$ cat config.mk
export PLATFORM = asap7
export DESIGN_NAME = mem_dump_ctrl
export DESIGN_NICKNAME = d
export VERILOG_FILES = /design/src/rtl/nes_mem_pkg.sv /design/src/rtl/mem_dump_fifo.sv /design/src/rtl/mem_dump_ctrl.sv
export SDC_FILE = /design/constraint.sdc
export NUM_CORES = 1
export LEC_CHECK = 0
export ABC_AREA = 1
export BUFFER_PORTS_ARGS = -buffer_cell BUFx4_ASAP7_75t_R
export CAP_MARGIN = 30
export CORE_MARGIN = 1
export CORE_UTILIZATION = 40
export CORNER = BC
export DETAILED_ROUTE_END_ITERATION = 10
export SLEW_MARGIN = 30
export SYNTH_ARGS = -nofsm -noshare
export SYNTH_HDL_FRONTEND = slang
export SYNTH_HIERARCHICAL = 1
export SYNTH_MINIMUM_KEEP_SIZE = 0
export SYNTH_SLANG_ARGS = --single-unit
export TNS_END_PERCENT = 30
$ cat constraint.sdc
# times in ps, capacitances in fF
create_clock -name clk -period 260 [get_ports clk]
set_input_delay 13 -clock clk [delete_from_list [all_inputs] [get_ports clk]]
set_output_delay 13 -clock clk [all_outputs]
set_load 2 [all_outputs]
$ cat src/rtl/nes_mem_pkg.sv
// Shared constants and FSM state type for the memory dump controller.
// Imported by the controller and its output buffer.
package nes_mem_pkg;

  localparam int unsigned DefaultDataW = 8;
  localparam int unsigned DefaultAddrW = 16;

  typedef enum logic [1:0] {
    StIdle,
    StRead,
    StDrain,
    StDone
  } dump_state_e;

endpackage

$ cat src/rtl/mem_dump_fifo.sv
// Two-entry output buffer holding read data, source address and final-beat flag.
// Flush empties it in one cycle; flush takes priority over a simultaneous push.
module mem_dump_fifo
  import nes_mem_pkg::*;
#(
  parameter int unsigned DATA_W = DefaultDataW,
  parameter int unsigned ADDR_W = DefaultAddrW
) (
  input  logic              clk,
  input  logic              reset_n,
  input  logic              flush,
  input  logic              in_valid,
  input  logic [DATA_W-1:0] in_data,
  input  logic [ADDR_W-1:0] in_addr,
  input  logic              in_last,
  output logic [1:0]        count,
  output logic              out_valid,
  input  logic              out_ready,
  output logic [DATA_W-1:0] out_data,
  output logic [ADDR_W-1:0] out_addr,
  output logic              out_last
);

  logic [DATA_W-1:0] data_q [2];
  logic [ADDR_W-1:0] addr_q [2];
  logic              last_q [2];
  logic              wr_ptr_q;
  logic              rd_ptr_q;
  logic [1:0]        count_q;
  logic              push;
  logic              pop;

  assign push      = in_valid && (count_q != 2'd2);
  assign pop       = out_valid && out_ready;
  assign count     = count_q;
  assign out_valid = (count_q != 2'd0);
  assign out_data  = data_q[rd_ptr_q];
  assign out_addr  = addr_q[rd_ptr_q];
  // Stale entries may hold a set flag; only report it on a real beat.
  assign out_last  = out_valid && last_q[rd_ptr_q];

  always_ff @(posedge clk) begin
    if (!reset_n) begin
      wr_ptr_q <= 1'b0;
      rd_ptr_q <= 1'b0;
      count_q  <= 2'd0;
      for (int i = 0; i < 2; i++) begin
        data_q[i] <= '0;
        addr_q[i] <= '0;
        last_q[i] <= 1'b0;
      end
    end else if (flush) begin
      wr_ptr_q <= 1'b0;
      rd_ptr_q <= 1'b0;
      count_q  <= 2'd0;
    end else begin
      if (push) begin
        data_q[wr_ptr_q] <= in_data;
        addr_q[wr_ptr_q] <= in_addr;
        last_q[wr_ptr_q] <= in_last;
        wr_ptr_q         <= ~wr_ptr_q;
      end
      if (pop) begin
        rd_ptr_q <= ~rd_ptr_q;
      end
      unique case ({push, pop})
        2'b10:   count_q <= count_q + 2'd1;
        2'b01:   count_q <= count_q - 2'd1;
        default: count_q <= count_q;
      endcase
    end
  end

endmodule

$ cat src/rtl/mem_dump_ctrl.sv
// Streams a contiguous (wrapping) range of a synchronous-read memory out as
// valid/ready beats tagged with source address and a final-beat flag.
module mem_dump_ctrl
  import nes_mem_pkg::*;
#(
  parameter int unsigned DATA_W = DefaultDataW,
  parameter int unsigned ADDR_W = DefaultAddrW
) (
  input  logic              clk,
  input  logic              reset_n,
  input  logic              dump_req,
  input  logic [ADDR_W-1:0] start_addr,
  input  logic [ADDR_W:0]   length,
  input  logic              abort,
  output logic              mem_rd_en,
  output logic [ADDR_W-1:0] mem_rd_addr,
  input  logic [DATA_W-1:0] mem_rd_data,
  output logic              out_valid,
  input  logic              out_ready,
  output logic [DATA_W-1:0] out_data,
  output logic [ADDR_W-1:0] out_addr,
  output logic              out_last,
  output logic              busy,
  output logic              done
);

  localparam logic [ADDR_W:0]   RemOne  = (ADDR_W + 1)'(1);
  localparam logic [ADDR_W-1:0] AddrOne = ADDR_W'(1);

  dump_state_e       state_q, state_d;
  logic [ADDR_W-1:0] addr_q, addr_d;
  logic [ADDR_W:0]   rem_q, rem_d;
  logic              inflight_q;
  logic [ADDR_W-1:0] infl_addr_q;
  logic              infl_last_q;

  logic              rd_en;
  logic              flush;
  logic              pop;
  logic [1:0]        fifo_count;
  logic [2:0]        occ;

  assign pop = out_valid && out_ready;
  // Occupancy after this edge if no read issues: held + in flight - leaving.
  assign occ = {1'b0, fifo_count} + {2'b00, inflight_q} - {2'b00, pop};

  always_comb begin
    state_d = state_q;
    addr_d  = addr_q;
    rem_d   = rem_q;
    rd_en   = 1'b0;
    flush   = 1'b0;
    unique case (state_q)
      StIdle: begin
        if (dump_req && !abort) begin
          if (length == '0) begin
            state_d = StDone;
          end else begin
            addr_d  = start_addr;
            rem_d   = length;
            state_d = StRead;
          end
        end
      end
      StRead: begin
        if (abort) begin
          flush   = 1'b1;
          state_d = StIdle;
        end else if (occ < 3'd2) begin
          rd_en  = 1'b1;
          addr_d = addr_q + AddrOne;
          rem_d  = rem_q - RemOne;
          if (rem_q == RemOne) begin
            state_d = StDrain;
          end
        end
      end
      StDrain: begin
        if (abort) begin
          flush   = 1'b1;
          state_d = StIdle;
        end else if (pop && out_last) begin
          state_d = StDone;
        end
      end
      StDone: begin
        state_d = StIdle;
      end
      default: begin
        state_d = StIdle;
      end
    endcase
  end

  always_ff @(posedge clk) begin
    if (!reset_n) begin
      state_q     <= StIdle;
      addr_q      <= '0;
      rem_q       <= '0;
      inflight_q  <= 1'b0;
      infl_addr_q <= '0;
      infl_last_q <= 1'b0;
    end else begin
      state_q     <= state_d;
      addr_q      <= addr_d;
      rem_q       <= rem_d;
      inflight_q  <= rd_en;
      infl_addr_q <= addr_q;
      infl_last_q <= (rem_q == RemOne);
    end
  end

  assign mem_rd_en   = rd_en;
  assign mem_rd_addr = addr_q;
  assign busy        = (state_q != StIdle);
  assign done        = (state_q == StDone);

  mem_dump_fifo #(
    .DATA_W (DATA_W),
    .ADDR_W (ADDR_W)
  ) u_fifo (
    .clk       (clk),
    .reset_n   (reset_n),
    .flush     (flush),
    .in_valid  (inflight_q && !flush),
    .in_data   (mem_rd_data),
    .in_addr   (infl_addr_q),
    .in_last   (infl_last_q),
    .count     (fifo_count),
    .out_valid (out_valid),
    .out_ready (out_ready),
    .out_data  (out_data),
    .out_addr  (out_addr),
    .out_last  (out_last)
  );

endmodule

==> results of run 1 <==
cell usage after synthesis:
| library cell | n | area [µm²] |
|---|---|---|
| NOR2x2 | 2 | 0.292 |
| OR2x2 | 3 | 0.262 |
| INVx4 | 1 | 0.0875 |
| XNOR2x2 | 1 | 0.160 |
| AO22x1 | 2 | 0.262 |
| AOI21x1 | 34 | 3.97 |
| OAI21x1 | 78 | 9.10 |
| NAND2x1 | 93 | 8.14 |
| AND2x2 | 24 | 2.10 |
| OA21x2 | 11 | 1.12 |
| INVx3 | 1 | 0.0729 |
| NOR3x2 | 1 | 0.292 |
| INVx2 | 1 | 0.0583 |
| AOI211x1 | 11 | 1.92 |
| NAND3x1 | 36 | 5.77 |
| BUFx6f | 6 | 0.875 |
| OR3x1 | 1 | 0.0875 |
| NOR2x1 | 96 | 8.40 |
| DFFHQNx1 | 108 | 31.5 |
| AO21x1 | 53 | 4.64 |
| NAND2x2 | 3 | 0.437 |
| AOI22x1 | 2 | 0.292 |
| AND3x1 | 6 | 0.525 |
| BUFx2 | 19 | 1.39 |
| INVx1 | 96 | 4.20 |
| NOR3x1 | 4 | 0.642 |
| OA211x2 | 1 | 0.117 |
| BUFx3 | 13 | 1.14 |
| XOR2x2 | 13 | 2.08 |
critical path, delay by kind of cell (launching register included):
family | cells | cell delay [ps]
DFF | 1 | 53
buffers and inverters | 2 | 45
AOI/OAI and AO/OA | 3 | 66
and+or+nand+nor | 5 | 63
sequential cells by signal, summed over array words and instances (netlist names), named ones only:
| name | count |
|---|---|
| infl_addr_q | 16 |
| infl_last_q | 1 |
| inflight_q | 1 |
| mem_rd_addr | 16 |
| rem_q | 17 |
| state_q | 2 |
| u_fifo/addr_q | 32 |
| u_fifo/count | 2 |
| u_fifo/data_q | 16 |
| u_fifo/last_q | 2 |
| u_fifo/rd_ptr_q | 1 |
| u_fifo/wr_ptr_q | 1 |
layout by cell type (no fill, tap or decap), drive strengths merged, types with 3 or more instances in the layout:
master,netlist,layout
AOI211,11,11
NAND3,36,36
AOI21,34,34
NOR2,98,98
AND3,6,6
OAI21,78,78
NOR3,5,5
DFFHQN,108,108
NAND2,96,96
OA21,11,11
OR2,3,3
INV,99,103
CKINVDC,0,3
AND2,24,24
BUF,38,165
XOR2,13,13
AO21,53,53
stage by stage:
step           setup WS [ps]  utilization [%]  hold WS, ps  std cells
2_1_floorplan           4.06                -         11.8        720
3_3_place_gp            20.9             45.6         34.7        903
3_5_place_dp            18.8             45.6         35.0        903
4_1_cts                 15.8             48.1        0.296        963
5_1_grt                 2.97             48.1        0.116        964
6_report                14.4             48.1         1.87        964
cells by family after synthesis:
kind of cell	share of synthesized area (%)
compound gates	23.8
xor+xnor	2.50
buf+inv	8.69
flops	35.0
simple gates	30.0
power groups by stage:
stage,clock (mW),sequential (mW),combinational [mW]
after floorplan,0,0.737,0.339
after global placement,0,0.742,0.420
after detailed placement,0,0.742,0.422
after CTS,0.391,0.717,0.438
after global routing,0.410,0.720,0.455
final,0.385,0.717,0.435
final timing paths:
check / startpoint / endpoint / depth (start not counted)
setup / recovery: u_fifo/count[0] / mem_rd_addr[0] / 10
hold / removal: dump_req / state_q[0] / 4
setup reg to reg: u_fifo/count[0] / mem_rd_addr[0] / 10
hold reg to reg: u_fifo/data_q[0][5] / u_fifo/data_q[0][5] / 1
repair_timing:
action	in CTS	in global routing
endpoints found under the hold margin	44	2
setup buffers	0	0
hold buffers	44	1
layout make-up:
cell class                      count  area, µm²  area share [%]
Tap cell                          110       3.21            3.00
Inverter                           99       4.43            4.14
Multi-Input combinational cell    475       50.6            47.3
Clock inverter                      7       1.56            1.46
Timing Repair Buffer              156       14.7            13.8
Clock buffer                        9      0.919           0.859
Sequential cell                   108       31.5            29.5
per-layer routing:
metal  track usage, %  vias up  share of wire [%]
M4               1.98       51                5.8
M3               14.9      187                 49
M5               1.97        0                2.7
M6                  0        0                  0
M7                  0        -                  0
M2               16.2     3160                 42
M1                  -     2539                  -
==> flow_summary.yaml, run 1 <==
synth:
  synth.distinct_cells: 29
  synth_area_per_cell_um2: 0.125
  synth_nets: 766
  yosys_warnings: 33
  synth_area_um2: 89.9
  seq_area_frac_synth_pct: 35.0
  synth-seq-cells: 108
  netlist_instances: 720
timing:
  fmax_mhz: 4070
  finalSetupViolations: 0
  finalCritPeriodShare_pct: 94.5
  final-max-slew-violation-count: 0
  rsz0062_at_grt: "no"
  min_period_ps: 246
  finClkSkew_ps: 5.61
  setup_tns_ps: 0
  tightest_slew_ps: 123
  timing.slew.headroom_pct: 61.7
  hold_viol: 0
die:
  fp.dieW_um: 17.0
  start_util_pct: 40.5
  die_height_um: 17.0
  io_pins: 91
  coreArea_um2: 222
  dieArea_um2: 289
  rows: 55
placement:
  dp_hpwl_um: 1260
  port_buffers: 90
  gp_congestion: 0.550
  place_area_um2: 101
clocking:
  cts_sinks: 108
  cts_buffers: 9
  cts-root-buf: "BUFx4"
  cts_tree: "built"
  clockBufferDepth: 2
  cts_resized: 0
  htreeDepth: 3
  clkLatencyLatePin_ps: 54
  clkTransAtPathRegs_ps: 29
pwr:
  swShare_pct: 35.8
  vdd_ir_drop_max_v: 0.00376
  p_int_uw: 986
  p_per_area_mw_per_mm2: 14400
  power_leakage_nw: 65.0
  seqPwrFrac_pct: 46.6
  power.share.clock_pct: 25.1
  combPwrFrac_pct: 28.3
  power.total_mw: 1.54
  p_sw_uw: 550
job:
  cap_violations: 0
outcome:
  status: "completed"
cells_and_area:
  drive_above_1_share_pct: 27.6
  fin_area_um2: 107
  fin_nets: 895
  syn_to_final_growth_pct: 18.9
  fillers: 1193
  antenna_cells: 0
route:
  routed_wl_um: 1640
  num_vias: 5937
  vias_per_cell: 6.16
  drc: 0
  ant_nets: 0
  m4_length_um: 95
  initialDrtViolationCount: 78
  wl_m2_um: 693
  wl_m3_um: 808
  wl_per_cell_um: 1.70
  drtPass1Iterations: 3
worst_hold_path:
  min_path_type: "input port to flip-flop"
global_route:
  overflow: 0
  grtUsageTotal_pct: 7.21
  grt_pass1_wl_um: 2730
  grt_pass1_vias: 5887
  grt_max_degree: 49
setup_path:
  crit_arrival_ps: 286
  cp_max_fo: 19
  critPathRequiredTime_ps: 301
  cp_slowest_stage_delay_ps: 53
  r2r_slack_ps: 14
  worstSetupPathType: "flip-flop to flip-flop"
  worst_setup_path_end_kind: "flip-flop"
  crit_path_frequent_cell: "NAND2x1"
  slowest_stage: "DFFHQNx1"
  crit_path_start_kind: "flip-flop"
  path_cells: "NAND2x1 -> NAND2x1 -> INVx1 -> NAND2x1 -> NAND2x1 -> AOI21x1 -> OAI21x1 -> BUFx6f -> AO21x1 -> NOR2x1"
(Power assumes the default switching activity.)
==> run 2: changes to the inputs <==
Settings changed: CELL_PAD_IN_SITES_DETAIL_PLACEMENT from default to 1, CELL_PAD_IN_SITES_GLOBAL_PLACEMENT from default to 2, CORE_UTILIZATION 40 to 34, PLACE_DENSITY_LB_ADDON from default to 0.1.
==> run 2 against run 1 <==
Effect of this change:
- cell area rose by 0.44%
- wire length rose by 15%
- register-to-register slack barely moved
- flip-flop and latch count did not move
- count of clock-buffer cells in the layout rose by 1
- clock power rose by 11%
- die area rose by 16%
- global-route usage fell by 0.17 points
- fmax fell by 1.5%
- critical path type is now flip-flop to output port
- highest routed layer unchanged
==> flow_summary.yaml, run 2 (synthesis results as in run 1) <==
setup_path:
  crit_arrival_ps: 236
  crit_buf_inv: 5
  critPathRequiredTime_ps: 247
  path_cells: "INVx1 -> NAND2x2 -> BUFx10 -> INVx1 -> BUFx6f -> AND2x2 -> BUFx4"
  slowest_stage: "DFFHQNx2"
  worstSetupPathType: "flip-flop to output port"
  crit_path_start_kind: "flip-flop"
  cp_slowest_stage_delay_ps: 46
  cp_top_family: "buffers and inverters"
  worst_setup_path_end_kind: "output port"
  cp_max_fo: 21
  crit_path_frequent_cell: "INVx1"
  r2r_slack_ps: 14
global_route:
  grt_max_degree: 49
  overflow: 0
  grtUsageTotal_pct: 7.03
  grt_pass1_vias: 6303
  grt_pass1_wl_um: 3080
placement:
  dp_hpwl_um: 1370
  gp_congestion: 0.525
  port_buffers: 90
  place_area_um2: 101
cells_and_area:
  final_common_cell: "DFFHQNx1"
  final_core_util_pct: 41.6
  mostFrequentLayoutCells: "107 x DFFHQNx1, 100 x BUFx4, 96 x NOR2x1, 95 x INVx1, 92 x NAND2x1"
  syn_to_final_growth_pct: 19.5
  top_regs: "u_fifo/addr_q x32, rem_q x17"
  fin_nets: 897
  largest_reg_flops: 32
  fillers: 1646
  antenna_cells: 0
  fin_area_um2: 107
  drive_above_1_share_pct: 27.9
  top_register: "u_fifo/addr_q"
clocking:
  clkTransAtPathRegs_ps: 29
  cts_sinks: 108
  htreeDepth: 3
  cts-root-buf: "BUFx4"
  cts_buffers: 9
  clkLatencyLatePin_ps: 53
  cts_tree: "built"
  clockBufferDepth: 2
timing:
  hold_ws_ps: 2.39
  min_period_ps: 249
  fmax_mhz: 4010
  setup_tns_ps: 0
  hold_viol: 0
  finalCritPeriodShare_pct: 95.9
  finalSetupViolations: 0
  finClkSkew_ps: 4.30
  rsz0062_at_grt: "no"
  timing.slew.headroom_pct: 70.1
  tightest_slew_ps: 95.7
  final-max-slew-violation-count: 0
route:
  drc: 0
  drtPass1Iterations: 3
  ant_nets: 0
  wl_per_cell_um: 1.94
  num_vias: 6039
  vias_per_cell: 6.20
  initialDrtViolationCount: 95
  routed_wl_um: 1890
pwr:
  power_leakage_nw: 65.6
  vdd_ir_drop_max_v: 0.00440
  power.share.clock_pct: 27.0
  p_sw_uw: 555
  combPwrFrac_pct: 27.7
  swShare_pct: 35.0
  p_per_area_mw_per_mm2: 14800
  seqPwrFrac_pct: 45.3
  p_int_mw: 1.03
die:
  io_pins: 91
  dieArea_um2: 334
  start_util_pct: 34.8
  fp.dieW_um: 18.3
  coreArea_um2: 258
  rows: 59
  die_height_um: 18.3
job:
  cap_violations: 0
outcome:
  status: "completed"
worst_hold_path:
  min_path_type: "input port to flip-flop"
## run 2: layer usage
metal | part of all wire [%] | routed length (µm) | global-route usage (%)
M3 | 49 | 932 | 14.5
M7 | 0 | 0 | 0
M5 | 2.8 | 53 | 1.82
M2 | 43 | 820 | 15.8
M4 | 4.6 | 87 | 1.91
M6 | 0 | 0 | 0
## run 2: worst paths after layout
check | startpoint | endpoint | depth (start not counted)
setup / recovery | state_q[0] | mem_rd_en | 7
hold / removal | mem_rd_data[7] | u_fifo/data_q[0][7] | 5
setup reg to reg | u_fifo/count[1] | rem_q[0] | 11
hold reg to reg | u_fifo/addr_q[0][3] | u_fifo/addr_q[0][3] | 1
## run 2: cell type report
class	count	area, µm²	share of cell area [%]
Inverter	99	4.43	4.13
Tap cell	118	3.44	3.20
Timing Repair Buffer	158	15.0	13.9
Clock buffer	10	1.36	1.26
Clock inverter	6	1.05	0.977
Multi-Input combinational cell	475	50.7	47.2
Sequential cell	108	31.5	29.3
## run 2: worst min-delay path, cell delays in order
cell	delay (ps)
BUFx2	10
BUFx4	17
BUFx2	14
NAND2x1	9
OAI21x1	6
## run 2: through the flow
step	power [mW]	worst slack [ps]	instances
6_report	1.59	10.6	974
5_1_grt	1.64	1.39	974
4_1_cts	1.60	2.62	973
3_5_place_dp	1.17	20.0	907
3_3_place_gp	1.16	21.8	907
2_1_floorplan	1.08	4.06	720
## run 2: power by group through the flow
stage | Sequential [mW] | Combinational [mW] | Clock (mW)
after global placement | 0.744 | 0.419 | 0
after detailed placement | 0.744 | 0.422 | 0
after global routing | 0.722 | 0.462 | 0.455
after floorplan | 0.737 | 0.339 | 0
after CTS | 0.718 | 0.444 | 0.437
final | 0.718 | 0.440 | 0.427
## run 2: repair_timing
action                                  CTS  global route
gates cloned                              1             0
hold endpoints to repair                 45             1
gates resized for setup                   4             2
pin swaps                                 0             1
setup buffers                             1             0
hold buffers                             48             1
endpoints found under the setup margin    1             1
==> run 3: changes to the inputs <==
Settings changed: SYNTH_HIERARCHICAL 1 to default, SYNTH_MINIMUM_KEEP_SIZE 0 to default.
==> run 3 against run 2 <==
Effect of this change:
- die area shrank 6.3%
- count of clock-buffer cells in the layout stayed put
- fmax grew 1.9%
- register-to-register slack about the same
- highest routed layer unchanged
- critical path type is now flip-flop to flip-flop
- critical path depth rose by 2
- synthesized cell count down 4.2%
- non-clock buffer count shrank 6
- power up 4.2%
==> flow_summary.yaml, run 3 <==
synth:
  synth.largest_area_cell: "DFFHQNx1"
  synth_top_area_share_pct: 37.7
  synth_area_um2: 83.6
  ys.flop_type: "DFFHQNx1"
  ys_top_cells_by_count: "108 x DFFHQNx1, 105 x INVx1, 95 x AO21x1, 95 x NOR2x1, 49 x NAND2x1"
  synth.most_common_cell: "DFFHQNx1"
  netlist_instances: 690
  async_flop_share_pct: 0
  synth-seq-cells: 108
  synth_area_leaders: "DFFHQNx1 38%, AO21x1 9.9%, NOR2x1 9.9%"
  synth.distinct_cells: 33
  seq_area_frac_synth_pct: 37.7
  synth_area_per_cell_um2: 0.121
  yosys_warnings: 1
  synth_nets: 736
route:
  routed_wl_um: 1800
  initialDrtViolationCount: 107
  drc: 0
  drtPass1Iterations: 3
  wl_per_cell_um: 1.93
  num_vias: 5883
  vias_per_cell: 6.31
  ant_nets: 0
timing:
  min_period_ps: 245
  finClkSkew_ps: 5.03
  finalSetupViolations: 0
  final.setup.worst_slack_ps: 15.4
  final-max-slew-violation-count: 0
  finalCritPeriodShare_pct: 94.1
  tightest_slew_ps: 134
  setup_tns_ps: 0
  hold_viol: 0
  hold_ws_ps: 2.13
  rsz0062_at_grt: "no"
  fmax_mhz: 4090
  timing.slew.headroom_pct: 58.0
pwr:
  swShare_pct: 35.3
  p_int_mw: 1.07
  power.share.clock_pct: 24.2
  p_per_area_mw_per_mm2: 16500
  seqPwrFrac_pct: 45.0
  combPwrFrac_pct: 30.8
  vdd_ir_drop_max_v: 0.00342
  p_sw_uw: 583
  power_leakage_nw: 60.0
clocking:
  cts_resized: 0
  clkLatencyLatePin_ps: 53
  cts_tree: "built"
  clockBufferDepth: 2
  clkTransAtPathRegs_ps: 25
  htreeDepth: 3
  cts_sinks: 108
  cts-root-buf: "BUFx4"
  cts_buffers: 9
  post-cts-setup-buffers: 0
cells_and_area:
  top_regs: "u_fifo.addr_q x32, rem_q x17"
  final_common_cell: "DFFHQNx1"
  syn_to_final_growth_pct: 19.9
  drive_above_1_share_pct: 27.0
  largest_reg_flops: 32
  fin_nets: 860
  mostFrequentLayoutCells: "108 x DFFHQNx1, 105 x INVx1, 99 x BUFx4, 95 x NOR2x1, 95 x AO21x1"
  top_register: "u_fifo.addr_q"
  antenna_cells: 0
global_route:
  grt_max_degree: 48
  grtUsageTotal_pct: 7.10
  overflow: 0
  grt_pass1_wl_um: 2920
  grt_pass1_vias: 5967
setup_path:
  crit_arrival_ps: 285
  worst_setup_path_end_kind: "flip-flop"
  cp_max_fo: 25
  startpoint: "state_q[0]"
  r2r_end: "u_fifo.addr_q[1][13]"
  r2r_slack_ps: 15
  r2r_cells: 9
  worstSetupPathType: "flip-flop to flip-flop"
  regToRegStartpoint: "state_q[0]"
  critPathRequiredTime_ps: 301
  crit_path_start_kind: "flip-flop"
placement:
  gp_congestion: 0.516
  dp_hpwl_um: 1310
  port_buffers: 90
  dpl_worst_slack_ps: 19.6
die:
  die_height_um: 17.7
  coreArea_um2: 240
  io_pins: 91
  dieArea_um2: 312
  fp.dieW_um: 17.7
  start_util_pct: 34.8
  rows: 57
worst_hold_path:
  hold_depth: 4
  min_from: "length[15]"
  hold_end: "rem_q[15]"
  min_path_type: "input port to flip-flop"
job:
  cap_violations: 0
outcome:
  status: "completed"
-- run 3: power by group through the flow --
stage | Combinational [mW] | Clock (mW) | Sequential, mW
4_1_cts | 0.513 | 0.407 | 0.745
5_1_grt | 0.537 | 0.422 | 0.749
6_report | 0.509 | 0.399 | 0.745
3_5_place_dp | 0.498 | 0 | 0.771
2_1_floorplan | 0.404 | 0 | 0.761
3_3_place_gp | 0.495 | 0 | 0.770
-- run 3: worst max-delay path: stages, from the launching register on --
cell and delay, ps:
DFFHQNx1 62, INVx2 19, NOR2x1 11, OAI21x1 18
AND2x4 18, NAND2x2 7, INVx3 9, NAND2x2 9
BUFx3 30, OAI22x1 25
-- run 3: worst max-delay path by stage --
stage	slack (ps)	cells past startpoint	end
3_3_place_gp	23	9	mem_rd_addr[6]
3_5_place_dp	20	9	mem_rd_addr[6]
5_1_grt	7	4	out_addr[12]
6_report	15	9	u_fifo.addr_q[1][13]
4_1_cts	20	9	mem_rd_addr[6]
2_1_floorplan	54	10	mem_rd_addr[4]
-- run 3: logic make-up after synthesis --
logic type / share of synthesized area (%)
simple gates: 25.2
xor+xnor: 1.54
flops: 37.7
compound gates: 25.6
buf+inv: 9.89
-- run 3: stage by stage --
step	total power, mW	utilization [%]	instances	cell area [µm²]
global placement	1.27	39.2	869	94.1
CTS	1.66	41.5	926	99.8
detailed placement	1.27	39.2	869	94.1
floorplan	1.16	-	690	83.6
global route	1.71	41.7	932	100
finish	1.65	41.7	932	100
-- run 3: timing repair --
| item | 4_1_cts | 5_1_grt |
|---|---|---|
| endpoints found under the setup margin | 0 | 0 |
| hold buffers | 42 | 6 |
| hold endpoints to repair | 39 | 6 |
-- run 3: area by class of cell --
cell class,instances,area (µm²)
clock inverter,5,1.24
fill,1567,140
clock buffer,10,1.36
tap,114,3.32
timing repair buffer,152,14.1
multi-input combinational,434,43.8
sequential,108,31.5
inverter,109,4.87
-- run 3: layer usage --
| layer | part of all wire, % | routed length [µm] | up-vias | track usage, % |
|---|---|---|---|---|
| M1 | - | - | 2467 | - |
| M2 | 43 | 764 | 3179 | 15.7 |
| M3 | 51 | 911 | 178 | 15.1 |
| M4 | 3.5 | 63 | 59 | 1.45 |
| M5 | 3.2 | 57 | 0 | 2.15 |
| M6 | 0 | 0 | 0 | 0 |
| M7 | 0 | 0 | - | 0 |
